File: src/rtl/core_fetch_ctrl.sv
// core_fetch_ctrl: PC owner and req/ack ROM fetch sequencer feeding decode.
// Ports: clk/rst_n, jump_*_in, rom_* req/ack, inst_* valid/ready, misalign_out. Option: FETCH_MISALIGN_CHK_EN.
module core_fetch_ctrl #(
  parameter logic [31:0] RESET_PC = 32'h0000_0000,
  parameter logic [31:0] NOP_INST = 32'h0000_0013
) (
  input  logic        clk,
  input  logic        rst_n,
  input  logic        jump_en_in,
  input  logic [31:0] jump_addr_in,
  output logic        rom_req_out,
  output logic [31:0] rom_addr_out,
  input  logic        rom_ack_in,
  input  logic [31:0] rom_data_in,
  output logic        inst_valid_out,
  input  logic        inst_ready_in,
  output logic [31:0] inst_addr_out,
  output logic [31:0] inst_out,
  output logic        misalign_out
);

  localparam logic [1:0] S_IDLE = 2'd0;
  localparam logic [1:0] S_REQ  = 2'd1;
  localparam logic [1:0] S_OUT  = 2'd2;

  logic [1:0]  state_q, state_d;
  logic [31:0] pc_q, pc_d;
  logic [31:0] req_addr_q, req_addr_d;
  logic        discard_q, discard_d;
  logic        valid_q, valid_d;
  logic [31:0] inst_q, inst_d;
  logic [31:0] inst_addr_q, inst_addr_d;
  logic        misalign_q, misalign_d;

  logic        jump;
  logic [31:0] target;

`ifdef FETCH_MISALIGN_CHK_EN
  // Misaligned targets are dropped and flagged the following cycle.
  logic bad_tgt;
  assign bad_tgt    = |jump_addr_in[1:0];
  assign jump       = jump_en_in & ~bad_tgt;
  assign target     = jump_addr_in;
  assign misalign_d = jump_en_in & bad_tgt;
`else
  logic unused_lsb;
  assign unused_lsb = ^jump_addr_in[1:0];
  assign jump       = jump_en_in;
  assign target     = {jump_addr_in[31:2], 2'b00};
  assign misalign_d = 1'b0;
`endif

  always_comb begin
    state_d     = state_q;
    pc_d        = pc_q;
    req_addr_d  = req_addr_q;
    discard_d   = discard_q;
    valid_d     = valid_q;
    inst_d      = inst_q;
    inst_addr_d = inst_addr_q;
    case (state_q)
      S_IDLE: begin
        state_d = S_REQ;
        if (jump) begin
          pc_d       = target;
          req_addr_d = target;
        end else begin
          req_addr_d = pc_q;
        end
      end
      S_REQ: begin
        if (rom_ack_in) begin
          if (jump) begin
            discard_d  = 1'b0;
            pc_d       = target;
            req_addr_d = target;
          end else if (discard_q) begin
            discard_d  = 1'b0;
            req_addr_d = pc_q;
          end else begin
            valid_d     = 1'b1;
            inst_d      = rom_data_in;
            inst_addr_d = req_addr_q;
            pc_d        = req_addr_q + 32'd4;
            state_d     = S_OUT;
          end
        end else if (jump) begin
          // Address must stay put until the ROM acks; remember to drop it.
          discard_d = 1'b1;
          pc_d      = target;
        end
      end
      S_OUT: begin
        if (jump) begin
          valid_d    = 1'b0;
          inst_d     = NOP_INST;
          pc_d       = target;
          req_addr_d = target;
          state_d    = S_REQ;
        end else if (inst_ready_in) begin
          valid_d    = 1'b0;
          inst_d     = NOP_INST;
          req_addr_d = pc_q;
          state_d    = S_REQ;
        end
      end
      default: begin
        state_d = S_IDLE;
      end
    endcase
  end

  always_ff @(posedge clk or negedge rst_n) begin
    if (!rst_n) begin
      state_q     <= S_IDLE;
      pc_q        <= RESET_PC;
      req_addr_q  <= RESET_PC;
      discard_q   <= 1'b0;
      valid_q     <= 1'b0;
      inst_q      <= NOP_INST;
      inst_addr_q <= 32'd0;
      misalign_q  <= 1'b0;
    end else begin
      state_q     <= state_d;
      pc_q        <= pc_d;
      req_addr_q  <= req_addr_d;
      discard_q   <= discard_d;
      valid_q     <= valid_d;
      inst_q      <= inst_d;
      inst_addr_q <= inst_addr_d;
      misalign_q  <= misalign_d;
    end
  end

  assign rom_req_out    = (state_q == S_REQ);
  assign rom_addr_out   = req_addr_q;
  assign inst_valid_out = valid_q;
  assign inst_out       = inst_q;
  assign inst_addr_out  = inst_addr_q;
  assign misalign_out   = misalign_q;

endmodule
File: config.mk
export PLATFORM = ihp-sg13g2
export DESIGN_NAME = core_fetch_ctrl
export DESIGN_NICKNAME = d
export VERILOG_FILES = /design/src/rtl/core_fetch_ctrl.sv
export SDC_FILE = /design/constraint.sdc
export NUM_CORES = 1
export LEC_CHECK = 0
export BUFFER_PORTS_ARGS = -buffer_cell sg13g2_buf_2
export CORE_AREA = 22 22 206 191
export CTS_BUF_LIST = sg13g2_buf_16
export CTS_CLUSTER_SIZE = 7
export DETAILED_ROUTE_END_ITERATION = 8
export DIE_AREA = 0 0 228 213
export SLEW_MARGIN = 40
export SYNTH_ARGS = -nofsm -noshare
export SYNTH_HDL_FRONTEND = slang
export SYNTH_SLANG_ARGS = --single-unit
File: constraint.sdc
create_clock -name clk -period 3.3 [get_ports clk]
set_input_delay 0.495 -clock clk [delete_from_list [all_inputs] [get_ports clk]]
set_output_delay 0.495 -clock clk [all_outputs]
set_load 0.02 [all_outputs]
==> impl_metrics.tcl, run 1 <==
set metrics [dict create \
    fillers 1705 \
    grt_pass1_wl_um 41100 \
    final_cycle_share_pct 59.8 \
    area_growth_syn_to_layout_pct 29.9 \
    yosys_register_bits 132 \
    cts_made_buffers 49 \
    max_clock_freq_mhz 507 \
    gate_power_share_pct 21.9 \
    timing.slew.headroom_pct 76.0 \
    clock_latency_ns 0.29 \
    ios 168 \
    crit_fanout 8 \
    power_switching_share_pct 25.5 \
    synth_area_per_cell_um2 18.9 \
    dieHeight_um 213 \
    placeableCoreArea_um2 30600 \
    detailedPlacementHpwl_um 21400 \
    report.final.setup_viol 0 \
    route.metal4.wl_um 509 \
    total_leakage_power_nw 1060 \
    drive_gt1_share_pct 24.8 \
    synth-seq-area-share_pct 53.7 \
    start_kind "primary input" \
    drt_wl_total_um 27500 \
    final_cell_mix "sg13g2_buf_2, sg13g2_dfrbpq_1, sg13g2_buf_1" \
    syn_area_um2 12100 \
    timing.final.crit_period_ns 1.97 \
    drv_fanout 1 \
    final-max-slew-violation-count 0 \
    globalplace.congestion 0.546 \
    rsz_0062_raised_after_global_routing "false" \
    clkSlewWorstSetupHoldPaths_ns 0.02 \
    run_status "complete, but fails checks" \
    amount_of_wire_on_metal3_after_detailed_routing_um 12200 \
    syn-num-nets 707 \
    clock-root-buffer "sg13g2_buf_16" \
    regToRegSetupSlack_ns 1.42 \
    dp_slack_ns 1.04 \
    die_footprint_um2 48600 \
    post_cts_hold_buffer_count 0 \
    antenna-diode-count 0 \
    irDropWorstVdd_uv 7460 \
    endpoint_kind "register" \
    drtIter0Drc 297 \
    power.share.sequential_pct 42.7 \
    hold_depth 2 \
    overflow 0 \
    worstRegToRegCells 9 \
    post-cts-setup-buffers 0 \
    layout.area.seq_um2 6470 \
    initial_antenna_violation_count 0 \
    multiInputGateArea_um2 4550 \
    grt_start_max_net_pins 17 \
    yosys_warnings 1 \
    grt_use_metal2_pct 18.6 \
    finalHoldViolations 0 \
    drt-vias-per-instance 6.22 \
    ctsHtreeMaxLevel 5 \
    dr_pass1_iterations 4 \
    worst-endpoint-required_ns 3.45 \
    min-delay-path-class "register to register" \
    power_density_nw_per_um2 515 \
    remaining_drc_errors 0 \
    final_antenna_net_count 0 \
    p_switching_mw 2.06 \
    r2r-end "inst_out[10]" \
    wl_per_cell_um 31.5 \
    drt-metal2-wl_um 14800 \
    worst_clock_skew_ns 0.00681 \
    global_route.usage.metal4_pct 0.0730 \
    die-width_um 228 \
    first_global_vias 5670 \
    setup_total_negative_slack_ns 0 \
    worst-slew-pin-transition_ns 0.603 \
    global_route.usage.metal3_pct 12.1 \
    portBuffers 164 \
    timing.hold.worst.start "inst_addr_out[16]" \
    timing.setup.critical_path_class "primary input to register" \
    yosys.cell_types.count 32 \
    postLayoutCoreUtil_pct 51.2 \
    synthCells 638 \
    clock_power_share_pct 35.5 \
    busiest_grt_layer "Metal2" \
    violations "fanout limit" \
    layout.cells.most_common "sg13g2_buf_2" \
    nWellTaps 0 \
    whs_endpoint "inst_addr_out[16]" \
    drv_cap 0 \
    std_cell_rows 44 \
    cts_buffer_depth 3 \
    cts.sink_count 132 \
    grt_util_all_layers_pct 7.53 \
    timing.final.ws_setup_ns 1.33 \
    r2r_start "state_q[1]" \
    initial_core_util_pct 39.4 \
    cts_repair_resize_count 0 \
    fin_nets 938 \
    vias 5418 \
    p_int_mw 6.00 \
    arrival_time_at_the_worst_endpoint_ns 2.13 \
    synth_ff_type "sg13g2_dfrbpq_1" \
    cts_tree "done" \
]
==> logic make-up (layout without fill, tap and decap cells) <==
kind of cell	count (synthesis)	in the layout	synth area share, %
and+or+nand+nor	177	177	14.8
DFF	132	132	53.7
muxes	78	78	11.7
other	1	1	0.0602
xor gates and xnor gates	12	12	1.45
AOI/OAI and AO/OA	114	114	9.75
buffers and inverters	124	357	8.57
==> layout make-up <==
cell class	instances	area share [%]
flip-flops and latches	132	41.3
multi-input cells	381	29.0
tie cells	1	0.0463
inverters	61	2.12
clock buffers	49	14.2
clock inverters	4	0.139
repair buffers	243	13.2
==> state kept, by name, indices dropped and copies added, names as in the netlist <==
name,cells
rom_addr_out,32
inst_out,32
inst_addr_out,32
pc_q,32
discard_q,1
state_q,2
inst_valid_out,1
==> cell usage after synthesis (4+ instances only) <==
master	instances	area [um^2]
sg13g2_dfrbpq_1	132	6470
sg13g2_mux2_1	78	1420
sg13g2_inv_1	61	332
sg13g2_o21ai_1	60	544
sg13g2_nand3_1	53	481
sg13g2_buf_1	28	203
sg13g2_buf_2	24	218
sg13g2_a22oi_1	19	206
sg13g2_nand2_1	19	138
sg13g2_nor2_1	19	138
sg13g2_or4_1	18	261
sg13g2_nor4_1	17	185
sg13g2_a21o_1	16	203
sg13g2_nand4_1	12	131
sg13g2_a21oi_1	10	90.7
sg13g2_a221oi_1	9	131
sg13g2_nor3_1	9	81.6
sg13g2_xnor2_1	7	102
sg13g2_and4_1	5	72.6
sg13g2_buf_4	5	72.6
sg13g2_nand2b_1	5	45.4
sg13g2_xor2_1	5	72.6
sg13g2_and2_1	4	36.3
sg13g2_nor2b_1	4	36.3
==> stage by stage <==
step	total power, mW	hold slack (ns)	std cells	cell area (um^2)
6_report	8.06	0.280	871	15700
4_1_cts	8.11	0.284	871	15700
2_1_floorplan	4.57	0.267	638	12100
3_5_place_dp	5.23	0.278	818	13400
5_1_grt	8.38	0.299	871	15700
3_3_place_gp	5.20	0.273	818	13400
==> worst max path at each step <==
stage	slack (ns)	to	from	depth (start not counted)
5_1_grt	1.19	inst_out[7]	jump_en_in	10
2_1_floorplan	1.93	rom_addr_out[5]	jump_en_in	5
4_1_cts	1.36	inst_out[10]	jump_en_in	10
3_3_place_gp	1.08	inst_out[10]	jump_en_in	10
6_report	1.33	inst_out[10]	jump_en_in	10
3_5_place_dp	1.04	inst_out[8]	jump_en_in	10
==> power by group through the flow <==
stage / combinational [mW] / sequential [mW] / clock [mW]
finish: 1.76 / 3.44 / 2.86
floorplan: 0.939 / 3.63 / 0
CTS: 1.78 / 3.45 / 2.87
global placement: 1.75 / 3.45 / 0
detailed placement: 1.78 / 3.46 / 0
global route: 1.92 / 3.51 / 2.95
==> worst max-delay path, cell delays in order <==
cell	delay (ns)
sg13g2_buf_2	0.07
sg13g2_buf_1	0.18
sg13g2_buf_1	0.22
sg13g2_or3_1	0.23
sg13g2_buf_1	0.21
sg13g2_buf_1	0.19
sg13g2_buf_1	0.19
sg13g2_buf_1	0.19
sg13g2_nand3_1	0.11
sg13g2_o21ai_1	0.05
==> per-layer routing <==
| metal | vias up | share of wire [%] |
|---|---|---|
| Metal1 | 2819 | - |
| Metal2 | 2492 | 54 |
| Metal3 | 107 | 44 |
| Metal4 | 0 | 1.9 |
| Metal5 | - | 0 |
Note: power is estimated with default switching activity, not from simulation.
==> inputs of run 2 (changes only) <==
- ABC_AREA: default -> 1
- CORE_AREA: 22 22 206 191 -> 22 22 202 187
- DIE_AREA: 0 0 228 213 -> 0 0 224 209
- clock period: 3.3 -> 1.9 ns (I/O delays scaled with it)
==> impl_metrics.tcl, run 2 <==
set metrics [dict create \
    final_cycle_share_pct 113 \
    timing.final.crit_period_ns 2.15 \
    ios 168 \
    overflow 0 \
    synth.area.top_cells "sg13g2_dfrbpq_1, sg13g2_nand2_1, sg13g2_o21ai_1" \
    violations "fanout limit, setup timing" \
    clock_latency_ns 0.30 \
    drv_cap 0 \
    post-synth-top-area-fraction_pct 56.5 \
    final.hold.worst_slack_ns 0.142 \
    fillers 1650 \
    cts_tree "done" \
    cts_made_buffers 49 \
    cts_buffer_depth 3 \
    globalplace.congestion 0.528 \
    grt_pass1_wl_um 41900 \
    run_status "complete, but fails checks" \
    report.final.setup_viol 7 \
    timing.slew.headroom_pct 87.9 \
    route.metal4.wl_um 404 \
    arrival_time_at_the_worst_endpoint_ns 2.30 \
    die-width_um 224 \
    synthCells 769 \
    endpoint_kind "register" \
    final_antenna_net_count 0 \
    detailedPlacementHpwl_um 20900 \
    placeableCoreArea_um2 29200 \
    timing.setup.critical_path_class "register to register" \
    dieHeight_um 209 \
    remaining_drc_errors 0 \
    max_clock_freq_mhz 466 \
    ctsHtreeMaxLevel 5 \
    place.detailed.instances 1003 \
    worst-endpoint-required_ns 2.06 \
    initial_antenna_violation_count 0 \
    crit_fanout 3 \
    ys_top_cells_by_count "sg13g2_nand2_1, sg13g2_dfrbpq_1, sg13g2_inv_1" \
    amount_of_wire_on_metal3_after_detailed_routing_um 12200 \
    synth-seq-area-share_pct 56.5 \
    drt-metal2-wl_um 14400 \
    irDropWorstVdd_uv 26900 \
    clkSlewWorstSetupHoldPaths_ns 0.02 \
    dr_pass1_iterations 4 \
    die_footprint_um2 46800 \
    syn_area_um2 11500 \
    drv_fanout 1 \
    layout.cells.most_common "sg13g2_buf_2" \
    drt-vias-per-instance 5.45 \
    stdcell_count 1066 \
    std_cell_rows 43 \
    postLayoutCoreUtil_pct 54.3 \
    clock-root-buffer "sg13g2_buf_16" \
    setup_total_negative_slack_ns -1.34 \
    worst_clock_skew_ns 0.0202 \
    wl_per_cell_um 25.4 \
    synthDominantAreaCellType "sg13g2_dfrbpq_1" \
    initial_core_util_pct 39.3 \
    power_density_nw_per_um2 903 \
    rsz_0062_raised_after_global_routing "true" \
    portBuffers 164 \
    yosys_warnings 1 \
    cts.sink_count 132 \
    post-route-cell-area_um2 15800 \
    design_power_total_mw 14.3 \
    first_global_vias 6180 \
    fin_nets 1132 \
    antenna-diode-count 0 \
    synth_ff_type "sg13g2_dfrbpq_1" \
    min-delay-path-class "primary input to register" \
    grt_util_all_layers_pct 7.76 \
    final_cell_mix "sg13g2_buf_2, sg13g2_nand2_1, sg13g2_dfrbpq_1" \
    most_frequent_cell_after_synthesis "sg13g2_nand2_1" \
    post_cts_hold_buffer_count 0 \
    yosys.cell_types.count 23 \
    detailed_place.area_um2 13500 \
    finalHoldViolations 0 \
    drtIter0Drc 213 \
    total_leakage_power_nw 948 \
    synth_area_per_cell_um2 14.9 \
    final-max-slew-violation-count 0 \
    start_kind "register" \
    syn-num-nets 838 \
    timing.final.ws_setup_ns -0.246 \
    dp_slack_ns -0.231 \
    drive_gt1_share_pct 23.5 \
    yosys_register_bits 132 \
    area_growth_syn_to_layout_pct 38.2 \
    drt_wl_total_um 27000 \
    grt_start_max_net_pins 17 \
    nWellTaps 0 \
    worst-slew-pin-transition_ns 0.302 \
    vias 5813 \
]
==> run 2: cell count changes after synthesis, sizes merged, moves of 18 or more <==
cell,change
o21ai,+39
nand2,+147
or4,-18
nor4,-20
nor2,+49
inv,+57
a21oi,+39
buf,-19
mux2,-77
==> run 2: cell families after synthesis <==
family / synth area share, %
xor gates and xnor gates: 0.127
DFF: 56.5
AOI/OAI and AO/OA: 14.6
muxes: 0.158
other: 0.0634
buffers and inverters: 8.48
and+or+nand+nor: 20.1
==> run 2: report_power, final <==
group,switching [mW],total (mW),internal (mW)
combinational,2.13,3.37,1.25
clock,1.24,4.98,3.74
sequential,0.425,5.95,5.52
total,3.79,14.3,10.5
==> run 2: critical path: stages, from the launching register on <==
cell and delay [ns]:
sg13g2_dfrbpq_2 0.19, sg13g2_nand2_2 0.07, sg13g2_nor3_2 0.11, sg13g2_nand4_1 0.11, sg13g2_buf_2 0.11, sg13g2_nor3_2 0.12
sg13g2_nand4_1 0.13, sg13g2_buf_2 0.11, sg13g2_nor3_2 0.10, sg13g2_nand4_1 0.17, sg13g2_nor3_2 0.12, sg13g2_nand4_1 0.17
sg13g2_buf_1 0.11, sg13g2_buf_2 0.08, sg13g2_nor2_2 0.07, sg13g2_nand2_1 0.07, sg13g2_nand2_1 0.04, sg13g2_nand3_1 0.07
sg13g2_a22oi_1 0.08
==> run 2: timing repair <==
action | CTS | global route
setup buffers | 5 | 4
pin swaps | 2 | 5
gates resized for setup | 3 | 11
setup endpoints to repair | 7 | 14
==> run 2: per-layer routing <==
metal   up-vias  global-route usage (%)  share of wire, %
Metal4        0                       0               1.5
Metal2     2582                    18.8                53
Metal5        -                       0                 0
Metal3       63                    12.9                45
Metal1     3168                       -                 -
==> run 2: cell type report <==
type / count / area, um^2 / share of cell area (%)
flip-flops and latches: 132 / 6470 / 40.9
multi-input cells: 474 / 4040 / 25.5
repair buffers: 287 / 2410 / 15.2
clock buffers: 49 / 2220 / 14.0
inverters: 118 / 653 / 4.13
clock inverters: 5 / 27.2 / 0.172
tie cells: 1 / 7.26 / 0.0458
==> run 2: worst paths after layout <==
check / startpoint / endpoint / slack [ns] / cells past startpoint
max: rom_addr_out[3] / pc_q[28] / -0.25 / 18
min: rom_data_in[4] / inst_out[4] / 0.14 / 2
max reg2reg: rom_addr_out[3] / pc_q[28] / -0.25 / 18
min reg2reg: inst_out[0] / inst_out[0] / 0.29 / 2
max in group asynchronous: rst_n / inst_out[2] / 1.12 / 3
min in group asynchronous: rst_n / inst_out[23] / 0.23 / 1
==> inputs of run 3 (changes only) <==
- MAX_ROUTING_LAYER: default -> Metal4
==> impl_metrics.tcl, run 3 (synthesis results as in run 2) <==
set metrics [dict create \
    die-width_um 224 \
    cts_buffer_depth 3 \
    drv_cap 0 \
    antenna-diode-count 0 \
    route.metal4.wl_um 401 \
    initial_antenna_violation_count 0 \
    crit_fanout 4 \
    clock_latency_ns 0.28 \
    clkSlewWorstSetupHoldPaths_ns 0.02 \
    post_cts_hold_buffer_count 0 \
    final_cycle_share_pct 112 \
    start_kind "register" \
    irDropWorstVdd_uv 26800 \
    grt_util_all_layers_pct 10.8 \
    ios 168 \
    min-delay-path-class "primary input to register" \
    rsz_0062_raised_after_global_routing "true" \
    run_status "complete, but fails checks" \
    worst-slew-pin-transition_ns 0.290 \
    routed.top_layer "Metal4" \
    stdcell_count 1066 \
    final-max-slew-violation-count 0 \
    cts.sink_count 132 \
    overflow 0 \
    remaining_drc_errors 0 \
    cts_tree "done" \
    wl_per_cell_um 25.3 \
    die_footprint_um2 46800 \
    detailedPlacementHpwl_um 20900 \
    cts_made_buffers 49 \
    drt-metal2-wl_um 14300 \
    area_growth_syn_to_layout_pct 38.2 \
    drive_gt1_share_pct 23.5 \
    nWellTaps 0 \
    drv_fanout 1 \
    drt_wl_total_um 27000 \
    layout.cells.most_common "sg13g2_buf_2" \
    timing.final.ws_setup_ns -0.232 \
    dr_pass1_iterations 4 \
    timing.setup.critical_path_class "register to register" \
    vias 5848 \
    final_cell_mix "sg13g2_buf_2, sg13g2_nand2_1, sg13g2_dfrbpq_1" \
    violations "fanout limit, setup timing" \
    worst_clock_skew_ns 0.00425 \
    timing.slew.headroom_pct 88.4 \
    grt_pass1_wl_um 41900 \
    amount_of_wire_on_metal3_after_detailed_routing_um 12300 \
    endpoint_kind "register" \
    initial_core_util_pct 39.3 \
    arrival_time_at_the_worst_endpoint_ns 2.29 \
    total_leakage_power_nw 948 \
    report.final.setup_viol 7 \
    final.hold.worst_slack_ns 0.143 \
    place.detailed.instances 1003 \
    max_clock_freq_mhz 469 \
    placeableCoreArea_um2 29200 \
    ctsHtreeMaxLevel 5 \
    drtIter0Drc 184 \
    power_density_nw_per_um2 903 \
    clock-root-buffer "sg13g2_buf_16" \
    dieHeight_um 209 \
    finalHoldViolations 0 \
    fin_nets 1132 \
    timing.final.crit_period_ns 2.13 \
    first_global_vias 6229 \
    std_cell_rows 43 \
    grt_start_max_net_pins 17 \
    portBuffers 164 \
    drt-vias-per-instance 5.49 \
    final_antenna_net_count 0 \
    worst-endpoint-required_ns 2.06 \
    globalplace.congestion 0.659 \
]
[run 3: cell counts in the layout (fill, tap and decap cells not counted)]
Identical to the previous run, type by type.
[run 3: critical path, cell delays in order, from the launching register on]
cell             delay [ns]
sg13g2_dfrbpq_2        0.18
sg13g2_nand2_2         0.06
sg13g2_nor3_2          0.11
sg13g2_nand4_1         0.11
sg13g2_buf_2           0.11
sg13g2_nor3_2          0.12
sg13g2_nand4_1         0.13
sg13g2_buf_2           0.11
sg13g2_nor3_2          0.10
sg13g2_nand4_1         0.17
sg13g2_nor3_2          0.12
sg13g2_nand4_1         0.16
sg13g2_nor3_2          0.16
sg13g2_nand3_1         0.14
sg13g2_nand2_1         0.06
sg13g2_nand3_1         0.09
sg13g2_a21oi_2         0.07
[run 3: area by class of cell]
cell class,instances,area [um^2]
timing repair buffer,287,2410
inverter,118,653
clock inverter,5,27.2
fill,1650,13300
tie,1,7.26
sequential,132,6470
clock buffer,49,2220
multi-input combinational,474,4040
[run 3: worst paths after layout]
| check | start | endpoint | slack, ns | cells past startpoint |
|---|---|---|---|---|
| max | rom_addr_out[3] | pc_q[31] | -0.23 | 16 |
| max in group asynchronous | rst_n | inst_out[2] | 1.12 | 3 |
| min reg2reg | inst_out[0] | inst_out[0] | 0.29 | 2 |
| max reg2reg | rom_addr_out[3] | pc_q[31] | -0.23 | 16 |
| min | rom_data_in[4] | inst_out[4] | 0.14 | 2 |
| min in group asynchronous | rst_n | inst_out[23] | 0.23 | 1 |
[run 3: layer usage]
layer / global-route usage [%] / vias to the layer above
Metal4: 0 / 0
Metal2: 18.6 / 2607
Metal1: - / 3177
Metal5: - / -
Metal3: 13.0 / 64
[run 3: power by group]
part | switching, mW | internal, mW
combinational | 2.13 | 1.25
sequential | 0.424 | 5.52
clock | 1.24 | 3.74
total | 3.79 | 10.5
[run 3: stage by stage]
stage | utilization (%) | TNS (ns) | area (um^2) | total power, mW | setup slack (ns)
3_3_place_gp | 46.2 | -0.555 | 13500 | 9.29 | -0.129
3_5_place_dp | 46.2 | -0.998 | 13500 | 9.35 | -0.231
4_1_cts | 54.0 | -0.947 | 15800 | 14.4 | -0.218
2_1_floorplan | - | -0.516 | 11500 | 7.86 | -0.164
5_1_grt | 54.3 | -2.94 | 15800 | 15.0 | -0.436
6_report | 54.3 | -1.25 | 15800 | 14.3 | -0.232
[run 3: what timing repair did]
action / CTS / global route
endpoints found under the setup margin: 7 / 18
setup buffers: 5 / 4
resized for setup: 3 / 11
pin swaps: 2 / 5
